[src/rtl/multiplier.sv]
// Shift-add reconstruction unit: dividend = quotientin * divisorin + remainderin over up to eight add/shift steps.
// Optional MULTIPLIER_EARLY_EXIT_EN ends RUN as soon as no multiplier bits remain.
module multiplier (
   input  logic        clk,
   input  logic        reset,
   input  logic [7:0]  quotientin,
   input  logic [6:0]  divisorin,
   input  logic [6:0]  remainderin,
   input  logic        start,
   output logic [14:0] dividend,
   output logic        valid,
   output logic        err
);

   typedef enum logic [1:0] {IDLE, RUN, DONE} state_e;

   state_e      state_q, state_d;
   logic [14:0] acc_q, acc_d;
   logic [14:0] mcand_q, mcand_d;
   logic [7:0]  mplier_q, mplier_d;
   logic [2:0]  count_q, count_d;
   logic        err_next_q, err_next_d;
   logic [14:0] dividend_q, dividend_d;
   logic        err_q, err_d;
   logic        valid_q, valid_d;
   logic        last_step;

`ifdef MULTIPLIER_EARLY_EXIT_EN
   assign last_step = (count_q == 3'd7) || (mplier_q[7:1] == 7'd0);
`else
   assign last_step = (count_q == 3'd7);
`endif

   // NOTE: sequential state uses non-blocking assignments only; all next values come from the comb block.
   always_ff @(posedge clk) begin
      if (reset) begin
         state_q    <= IDLE;
         acc_q      <= '0;
         mcand_q    <= '0;
         mplier_q   <= '0;
         count_q    <= '0;
         err_next_q <= 1'b0;
         dividend_q <= '0;
         err_q      <= 1'b0;
         valid_q    <= 1'b0;
      end else begin
         state_q    <= state_d;
         acc_q      <= acc_d;
         mcand_q    <= mcand_d;
         mplier_q   <= mplier_d;
         count_q    <= count_d;
         err_next_q <= err_next_d;
         dividend_q <= dividend_d;
         err_q      <= err_d;
         valid_q    <= valid_d;
      end
   end

   // NOTE: every signal gets a hold default first, so no path through this block infers a latch.
   always_comb begin
      state_d    = state_q;
      acc_d      = acc_q;
      mcand_d    = mcand_q;
      mplier_d   = mplier_q;
      count_d    = count_q;
      err_next_d = err_next_q;
      dividend_d = dividend_q;
      err_d      = err_q;
      valid_d    = valid_q;
      unique case (state_q)
         IDLE, DONE: begin
            if (start) begin
               acc_d      = {8'b0, remainderin};
               mcand_d    = {8'b0, divisorin};
               mplier_d   = quotientin;
               count_d    = 3'd0;
               err_next_d = (remainderin >= divisorin);
               valid_d    = 1'b0;
               state_d    = RUN;
            end
         end
         RUN: begin
            // Maximum 255*127+126 fits in 15 bits, so the sum never wraps.
            if (mplier_q[0]) acc_d = acc_q + mcand_q;
            mcand_d  = mcand_q << 1;
            mplier_d = mplier_q >> 1;
            count_d  = count_q + 3'd1;
            if (last_step) begin
               dividend_d = acc_d;
               err_d      = err_next_q;
               valid_d    = 1'b1;
               state_d    = DONE;
            end
         end
         default: state_d = IDLE;
      endcase
   end

   always_comb begin
      dividend = dividend_q;
      err      = err_q;
      valid    = valid_q;
   end

endmodule

[config.mk]
export PLATFORM = asap7
export DESIGN_NAME = multiplier
export DESIGN_NICKNAME = d
export VERILOG_FILES = /design/src/rtl/multiplier.sv
export SDC_FILE = /design/constraint.sdc
export NUM_CORES = 1
export LEC_CHECK = 0
export BUFFER_PORTS_ARGS = -buffer_cell BUFx3_ASAP7_75t_R
export CAP_MARGIN = 25
export CORE_UTILIZATION = 44
export CORNER = BC
export DETAILED_ROUTE_END_ITERATION = 16
export PLACE_DENSITY = 0.75
export SYNTH_ARGS = -nofsm -noshare
export SYNTH_HDL_FRONTEND = slang
export SYNTH_SLANG_ARGS = --single-unit
[constraint.sdc]
# times in ps, capacitances in fF
create_clock -name clk -period 413 [get_ports clk]
set_input_delay 20.65 -clock clk [delete_from_list [all_inputs] [get_ports clk]]
set_output_delay 20.65 -clock clk [all_outputs]
set_load 1 [all_outputs]
==> reports/metrics.yaml, run 1 <==
top_layer: "M5"
min_period_ps: 265
grt_util_all_layers_pct: 8.10
synth.area.top_cells: "DFFHQNx1 (30%), NOR2x1 (5.5%), AND2x2 (4.4%), INVx1 (4.4%), OA21x2 (4.3%)"
wl_m2_um: 468
routed_wl_um: 1160
critPathLaunchType: "register"
vias: 4137
fp-row-count: 42
drt-initial-drc-count: 81
power_density_nw_per_um2: 7910
ys_async_sr_fraction_pct: 0
synth_nets: 495
fin_skew_ps: 2.63
p_int_mw: 0.372
yosys-top-cells-count: "DFFHQNx1 (61), INVx1 (60), NOR2x1 (37)"
fmax_mhz: 3770
io_buffers: 41
core_um2: 131
gr-total-overflow: 0
postCtsSetupBuffers: 0
status: "finished, final reports clean"
endpoint_kind: "register"
synth-seq-area-share_pct: 30.0
io_pins: 42
syn_avg_cell_area_um2: 0.126
die_width_um: 13.6
clock_path_buffers: 2
drv_cap: 0
cp.arrival_ps: 304
syn_inst: 469
critPathKind: "reg2reg"
setup_violations: 0
relSlewSlack_pct: 49.9
p_sw_mw: 0.140
crit_fanout: 5
cts_sinks: 61
synth.most_common_cell: "DFFHQNx1"
synth_top_flop_cell: "DFFHQNx1"
hold_path.class: "in2reg"
fin_setup_tns_ps: 0
wl_per_cell_um: 1.98
regToRegStartpoint: "mcand_q[0]$_SDFFE_PP0P_"
setup_ws_ps: 148
period_share_pct: 64.2
dpl.hpwl_um: 827
tightest_slew_ps: 160
h-tree-depth: 3
clockRootBuffer: "BUFx4"
ys_ff_latch: 61
preCtsSetupSlack_ps: 145
ir_drop_v: 0.00274
rsz0062_at_grt: "false"
drv_slew: 0
grt_pass1_vias: 3912
dr_wl_m3_um: 577
design_power_total_mw: 0.512
grt_pass1_wl_um: 1880
final_nets: 525
cts_tree: "done"
pwr-share-clk_pct: 36.5
clk_pin_slew_worst_paths_ps: 16
combinationalPowerShare_pct: 16.0
viasPerCell: 7.04
yosysTopAreaCell: "DFFHQNx1"
synthToLayoutAreaGrowth_pct: 9.20
grt_max_degree: 36
numCtsBuffers: 9
hold_viol: 0
die_y_um: 13.6
pwr-share-seq_pct: 47.5
dr.pass1.iters: 4
ant_nets: 0
reg2reg_slack_ps: 148
die_area_um2: 185
cts-resized-gates: 0
drc_errors: 0
rr_endpoint: "dividend[12]$_SDFFE_PP0P_"
ys_types: 42
rr_worst_depth: 9
swShare_pct: 27.4
crit_start: "mcand_q[0]$_SDFFE_PP0P_"
start_util_pct: 45.2
wl_m4_um: 100
p_leak_nw: 42.0
final_layout_size_suffix_gt1_share_pct: 40.1
ys.warnings.count: 1
netlist_area_um2: 59.3
diodes: 0
cp.required_ps: 452
endpoint: "dividend[12]$_SDFFE_PP0P_"
yosysTopAreaCellShare_pct: 30.0
insertion_delay_ps: 47
globalplace.congestion: 0.585
==> stage by stage <==
step / util (%) / hold WS [ps] / cells / area [µm²]
2_1_floorplan: - / 28.4 / 469 / 59.3
3_3_place_gp: 47.2 / 41.4 / 558 / 61.9
3_5_place_dp: 47.2 / 41.9 / 558 / 61.9
4_1_cts: 49.4 / 0.521 / 588 / 64.7
5_1_grt: 49.4 / 0.650 / 588 / 64.7
6_report: 49.4 / 1.70 / 588 / 64.7
==> state kept, by name, indices dropped and copies added, names as in the netlist <==
register / cells
dividend: 15
acc_q: 15
valid: 1
mcand_q: 15
state_q: 2
mplier_q: 8
err_next_q: 1
err: 1
count_q: 3
==> cells by family (layout without fill, tap and decap cells) <==
group                    Yosys count  count (layout)  share of synthesized area [%]
flip-flops                        61              61                           30.0
buffers and inverters             98             133                           10.5
adder cells (fa/ha/maj)           16              16                           3.66
AND/OR/NAND/NOR                  146             146                           22.9
AO/OA/AOI/OAI                    119             119                           24.8
XOR/XNOR                          29              29                           8.17
==> final cells by class <==
type	count	area (µm²)
Clock buffer	14	1.69
Clock inverter	2	0.146
Fill cell	653	66.3
Inverter	60	2.62
Multi-Input combinational cell	310	35.3
Sequential cell	61	17.8
Tap cell	84	2.45
Timing Repair Buffer	57	4.78
==> critical path: stages, from the launching register on <==
cell and delay (ps):
DFFHQNx1 52, NOR2x1 16, FAx1 23, MAJx2 27
OR4x1 35, AO31x2 21, OA21x2 20, XOR2x1 21
NAND2x1 13, AO221x2 30
==> layout by cell type, fill, tap and decap left out, types with 12 or more instances in the layout <==
master | netlist | routed
AND2x2 | 30 | 30
AO21x1 | 13 | 13
AO32x1 | 17 | 17
BUFx2 | 20 | 15
BUFx3 | 9 | 43
DFFHQNx1 | 61 | 61
INVx1 | 60 | 60
MAJx2 | 15 | 15
NAND2x1 | 12 | 12
NOR2x1 | 37 | 37
OA211x2 | 14 | 14
OA21x2 | 25 | 25
OR3x1 | 15 | 15
OR4x1 | 12 | 12
==> power groups by stage <==
| stage | Clock, mW | Combinational (mW) | Sequential, mW |
|---|---|---|---|
| finish | 0.187 | 0.0821 | 0.243 |
| global route | 0.194 | 0.0857 | 0.244 |
| CTS | 0.187 | 0.0819 | 0.243 |
| detailed placement | 0 | 0.0784 | 0.251 |
| global placement | 0 | 0.0779 | 0.251 |
| floorplan | 0 | 0.0721 | 0.247 |
==> routing by layer <==
metal,track usage [%],up-vias
M1,-,1662
M2,18.3,2253
M3,16.6,203
M4,2.59,19
M5,1.81,0
M6,0,0
M7,0,-
==> how the worst min path moves through the flow <==
| stage | startpoint | to | slack (ps) | depth (start not counted) |
|---|---|---|---|---|
| after CTS | remainderin[6] | acc_q[6]$_SDFFE_PP0P_ | 0.5 | 4 |
| after floorplan | start | state_q[1]$_SDFFE_PP0P_ | 28 | 2 |
| after global routing | divisorin[2] | mcand_q[2]$_SDFFE_PP0P_ | 0.6 | 3 |
| after detailed placement | start | state_q[1]$_SDFFE_PP0P_ | 42 | 3 |
| after global placement | dividend[1]$_SDFFE_PP0P_ | dividend[1]$_SDFFE_PP0P_ | 41 | 1 |
| final | remainderin[6] | acc_q[6]$_SDFFE_PP0P_ | 2 | 4 |
==> repair_timing <==
| action | in CTS | in global routing |
|---|---|---|
| endpoints found under the hold margin | 12 | 0 |
| hold buffers | 14 | 0 |
| endpoints found under the setup margin | 0 | 0 |
Note: power is estimated with default switching activity, not from simulation.
==> run 2, diff against run 1 <==
--- a/config.mk
+++ b/config.mk
@@ -10,7 +10,7 @@
 export CORE_UTILIZATION = 44
 export CORNER = BC
 export DETAILED_ROUTE_END_ITERATION = 16
-export PLACE_DENSITY = 0.75
+export PLACE_DENSITY = 0.77
 export SYNTH_ARGS = -nofsm -noshare
 export SYNTH_HDL_FRONTEND = slang
 export SYNTH_SLANG_ARGS = --single-unit
==> constraint.sdc (replaced) <==
# times in ps, capacitances in fF
create_clock -name clk -period 230 [get_ports clk]
set_input_delay 11.5 -clock clk [delete_from_list [all_inputs] [get_ports clk]]
set_output_delay 11.5 -clock clk [all_outputs]
set_load 1 [all_outputs]
==> run 2 against run 1 <==
The flow now finishes with violations (setup timing). Maximum frequency is 8.8% higher. Wire length increased by 7.5%. Sequential share of layout area down 2.4 points. Final area up 9.6%. Die area stayed put. Global-route usage is 0.47 points higher. Critical path depth up 1. Largest power group is now clock. Highest routed layer unchanged.
==> reports/metrics.yaml, run 2 (synthesis gave the netlist of run 1 again) <==
start_util_pct: 45.2
p_sw_mw: 0.268
hold_viol: 0
min_period_ps: 244
drc_errors: 0
critPathLaunchType: "register"
hold_depth: 4
numCtsBuffers: 9
grt_pass1_wl_um: 2000
endpoint_kind: "register"
critPathKind: "reg2reg"
die_y_um: 13.6
violations: "setup timing"
drt-initial-drc-count: 100
drv_cap: 0
die_area_um2: 185
hold_end: "mcand_q[0]$_SDFFE_PP0P_"
combinationalPowerShare_pct: 16.3
routed_wl_um: 1250
rr_endpoint: "dividend[8]$_SDFFE_PP0P_"
wl_per_cell_um: 1.93
power_density_nw_per_um2: 15600
fin_setup_tns_ps: -84.0
period_share_pct: 106
rsz0062_at_grt: "true"
p_int_mw: 0.842
viasPerCell: 6.98
fillers: 615
drv_slew: 0
fin_skew_ps: 2.90
pwr-share-clk_pct: 45.0
grt_max_degree: 50
regToRegStartpoint: "mcand_q[0]$_SDFFE_PP0P_"
setup_ws_ps: -13.9
dr.pass1.iters: 2
globalplace.congestion: 0.576
ant_nets: 0
fp-row-count: 42
layout_common_cells: "BUFx3 (81), DFFHQNx1 (60), INVx1 (58)"
status: "finished with violations"
synthToLayoutAreaGrowth_pct: 19.7
fmax_mhz: 4100
io_pins: 42
swShare_pct: 24.1
clockRootBuffer: "BUFx4"
final_common_cell: "BUFx3"
setup_violations: 11
rr_worst_depth: 10
grt_util_all_layers_pct: 8.57
cp.arrival_ps: 284
insertion_delay_ps: 47
cts_sinks: 61
placed_cells: 595
dpl.hpwl_um: 878
io_buffers: 41
die_width_um: 13.6
core_um2: 131
hold_path.class: "in2reg"
instances_no_fill: 649
grt_pass1_vias: 4303
tightest_slew_ps: 84.8
preCtsSetupSlack_ps: -20.3
ir_drop_v: 0.00500
crit_fanout: 3
cts_tree: "done"
final_layout_size_suffix_gt1_share_pct: 47.1
relSlewSlack_pct: 73.5
clock_path_buffers: 2
cp.required_ps: 270
fin_hold_ws_ps: 2.02
hold_path.startpoint: "divisorin[0]"
clk_pin_slew_worst_paths_ps: 16
h-tree-depth: 3
pwr-share-seq_pct: 38.7
reg2reg_slack_ps: -14
p_leak_nw: 49.4
vias: 4528
diodes: 0
gr-total-overflow: 0
final_nets: 586
run 2: changes by cell type in the layout (fill, tap and decap cells not counted), moves of 2 or more:
cell    change
INVx1       -2
INVx2       +2
BUFx2      +20
BUFx3      +38
BUFx6f      +2
BUFx24      +3
run 2: stage by stage:
step / power [mW] / util [%] / area (µm²)
floorplan: 0.573 / - / 59.3
CTS: 1.11 / 53.8 / 70.5
detailed placement: 0.608 / 49.8 / 65.2
global route: 1.13 / 54.2 / 71.0
finish: 1.11 / 54.2 / 71.0
global placement: 0.607 / 49.8 / 65.2
run 2: metal layers:
layer | routed length, µm | vias to the layer above | GRT usage [%]
M1 | - | 1779 | -
M2 | 461 | 2440 | 18.9
M3 | 620 | 271 | 17.2
M4 | 135 | 38 | 3.01
M5 | 33 | 0 | 2.64
M6 | 0 | 0 | 0
M7 | 0 | - | 0
run 2: repair_timing:
item                                    in CTS  in global routing
hold buffers                                32                  3
setup buffers                                0                  3
endpoints found under the hold margin       29                  3
endpoints found under the setup margin      10                 14
gates resized for setup                      1                  1
pin swaps                                    8                 12
run 2: how the worst max path moves through the flow:
stage	start	end	slack, ps
floorplan	mcand_q[0]$_SDFFE_PP0P_	acc_q[12]$_SDFFE_PP0P_	-24
finish	mcand_q[0]$_SDFFE_PP0P_	dividend[8]$_SDFFE_PP0P_	-14
detailed placement	mcand_q[0]$_SDFFE_PP0P_	acc_q[12]$_SDFFE_PP0P_	-20
global route	mcand_q[0]$_SDFFE_PP0P_	dividend[12]$_SDFFE_PP0P_	-18
global placement	mcand_q[0]$_SDFFE_PP0P_	acc_q[12]$_SDFFE_PP0P_	-19
CTS	mcand_q[0]$_SDFFE_PP0P_	acc_q[12]$_SDFFE_PP0P_	-13
run 2: cell type report:
class / count / area, µm² / area share [%]
clock buffer: 15 / 2.81 / 3.96
clock inverter: 1 / 0.0729 / 0.103
inverter: 60 / 2.65 / 3.74
multi-input combinational: 310 / 35.3 / 49.7
sequential: 61 / 17.8 / 25.1
tap: 84 / 2.45 / 3.45
timing repair buffer: 118 / 9.93 / 14.0
run 2: worst max-delay path, cell delays in order (launching register included):
cell,delay (ps)
DFFHQNx2,45
NOR2x1,12
FAx1,20
MAJx2,25
OR4x1,35
AO31x2,18
BUFx3,14
AOI21x1,11
OA21x2,20
AND4x1,19
AO221x1,15
run 2: power by group through the flow:
stage | Combinational [mW] | Clock (mW) | Sequential [mW]
2_1_floorplan | 0.129 | 0 | 0.444
6_report | 0.181 | 0.500 | 0.430
5_1_grt | 0.187 | 0.515 | 0.431
3_3_place_gp | 0.163 | 0 | 0.444
4_1_cts | 0.177 | 0.501 | 0.430
3_5_place_dp | 0.164 | 0 | 0.444
==> run 3, diff against run 2 <==
==> constraint.sdc (replaced) <==
# times in ps, capacitances in fF
create_clock -name clk -period 210 [get_ports clk]
set_input_delay 10.5 -clock clk [delete_from_list [all_inputs] [get_ports clk]]
set_output_delay 10.5 -clock clk [all_outputs]
set_load 1 [all_outputs]
==> run 3 against run 2 <==
The run still ends with setup timing unresolved. Flip-flop and latch count unchanged. Final cell count up 4.0%. Non-clock buffer count up 26. Highest routed layer unchanged. Power up 2.4%. Maximum frequency down 1.4%.
==> reports/metrics.yaml, run 3 (synthesis gave the netlist of run 1 again) <==
wl_per_cell_um: 1.85
start_util_pct: 45.2
die_width_um: 13.6
final_nets: 612
globalplace.congestion: 0.553
gr-total-overflow: 0
crit_buf_inv: 0
p_sw_mw: 0.283
violations: "setup timing"
cpPeakStageDelay_ps: 48
crit_fanout: 3
drt-initial-drc-count: 113
wl_m4_um: 127
setup_violations: 25
place_area_um2: 67.0
routed_wl_um: 1250
fp-row-count: 42
fin_hold_ws_ps: 2.22
critPathKind: "reg2reg"
cts_tree: "done"
setup_ws_ps: -37.4
numCtsBuffers: 9
status: "finished with violations"
ant_nets: 0
cp.required_ps: 248
hold_viol: 0
wl_m2_um: 448
design_power_total_mw: 1.14
grt_pass1_wl_um: 2030
synthToLayoutAreaGrowth_pct: 23.1
final_layout_size_suffix_gt1_share_pct: 50.1
cp.arrival_ps: 286
power_density_nw_per_um2: 15600
crit_family: "simple AND/OR/NAND/NOR gates"
preCtsSetupSlack_ps: -44.7
clk_pin_slew_worst_paths_ps: 16
pwr-share-clk_pct: 39.9
critPathLaunchType: "register"
grt_max_degree: 35
cts_sinks: 61
io_buffers: 41
h-tree-depth: 3
viasPerCell: 6.91
grt_util_all_layers_pct: 8.72
clock_path_buffers: 2
io_pins: 42
layout_common_cells: "BUFx3 (103), INVx1 (59), DFFHQNx1 (57)"
placed_cells: 613
drv_cap: 0
die_area_um2: 185
hold_path.class: "in2reg"
fin_setup_tns_ps: -464
instances_no_fill: 675
fmax_mhz: 4040
core_um2: 131
cp_slowest_cell: "DFFHQNx2"
crit_path_cell_trace: "NOR2x2, FAx1, MAJx2, OR4x1, AO31x2, OA21x2, XOR2x1, AND5x1, AO221x2"
clockRootBuffer: "BUFx4"
period_share_pct: 118
p_leak_nw: 52.5
relSlewSlack_pct: 66.7
dr_wl_m3_um: 651
grt_pass1_vias: 4322
fin_skew_ps: 2.94
dpl.hpwl_um: 891
ir_drop_v: 0.00478
die_y_um: 13.6
vias: 4665
fillers: 634
p_int_mw: 0.854
final_common_cell: "BUFx3"
swShare_pct: 24.9
insertion_delay_ps: 47
drv_slew: 0
tightest_slew_ps: 106
drc_errors: 0
endpoint_kind: "register"
dr.pass1.iters: 4
rsz0062_at_grt: "true"
combinationalPowerShare_pct: 18.6
diodes: 0
min_period_ps: 247
pwr-share-seq_pct: 41.5
final_util_pct: 55.7
postLayoutCellArea_um2: 73.0
[run 3: worst register-to-register path: stages, from the launching register on]
cell	delay [ps]
DFFHQNx2	48
NOR2x2	11
FAx1	19
MAJx2	25
OR4x1	35
AO31x2	19
OA21x2	20
XOR2x1	14
AND5x1	31
AO221x2	17
[run 3: layout make-up]
| type | instances | area [µm²] | area share, % |
|---|---|---|---|
| multi-input combinational | 310 | 35.3 | 48.4 |
| sequential | 61 | 17.8 | 24.5 |
| timing repair buffer | 144 | 12.4 | 16.9 |
| inverter | 60 | 2.64 | 3.62 |
| tap | 84 | 2.45 | 3.36 |
| clock buffer | 16 | 2.36 | 3.24 |
[run 3: worst paths after layout]
kind / endpoint / slack [ps] / from / cells past startpoint
max: acc_q[12]$_SDFFE_PP0P_ / -37 / mcand_q[0]$_SDFFE_PP0P_ / 9
min: mplier_q[5]$_SDFFE_PP0P_ / 2 / quotientin[5] / 4
max reg2reg: acc_q[12]$_SDFFE_PP0P_ / -37 / mcand_q[0]$_SDFFE_PP0P_ / 9
min reg2reg: dividend[1]$_SDFFE_PP0P_ / 43 / dividend[1]$_SDFFE_PP0P_ / 1
[run 3: power by group through the flow]
stage               Combinational (mW)  Sequential [mW]  Clock (mW)
floorplan                        0.142            0.487           0
global placement                 0.188            0.485           0
detailed placement               0.189            0.486           0
CTS                              0.207            0.471       0.457
global route                     0.219            0.472       0.471
finish                           0.211            0.471       0.454
[run 3: layer usage]
metal	vias to the layer above	GRT usage [%]	share of wire [%]
M2	2523	18.2	36
M1	1830	-	-
M4	24	2.79	10
M3	288	18.7	52
M6	0	0	0
M5	0	2.53	2.0
M7	-	0	0
[run 3: timing repair]
action / CTS / global route
endpoints found under the hold margin: 28 / 2
setup buffers: 7 / 4
endpoints found under the setup margin: 23 / 24
hold buffers: 34 / 2
gates resized for setup: 2 / 2
pin swaps: 21 / 17
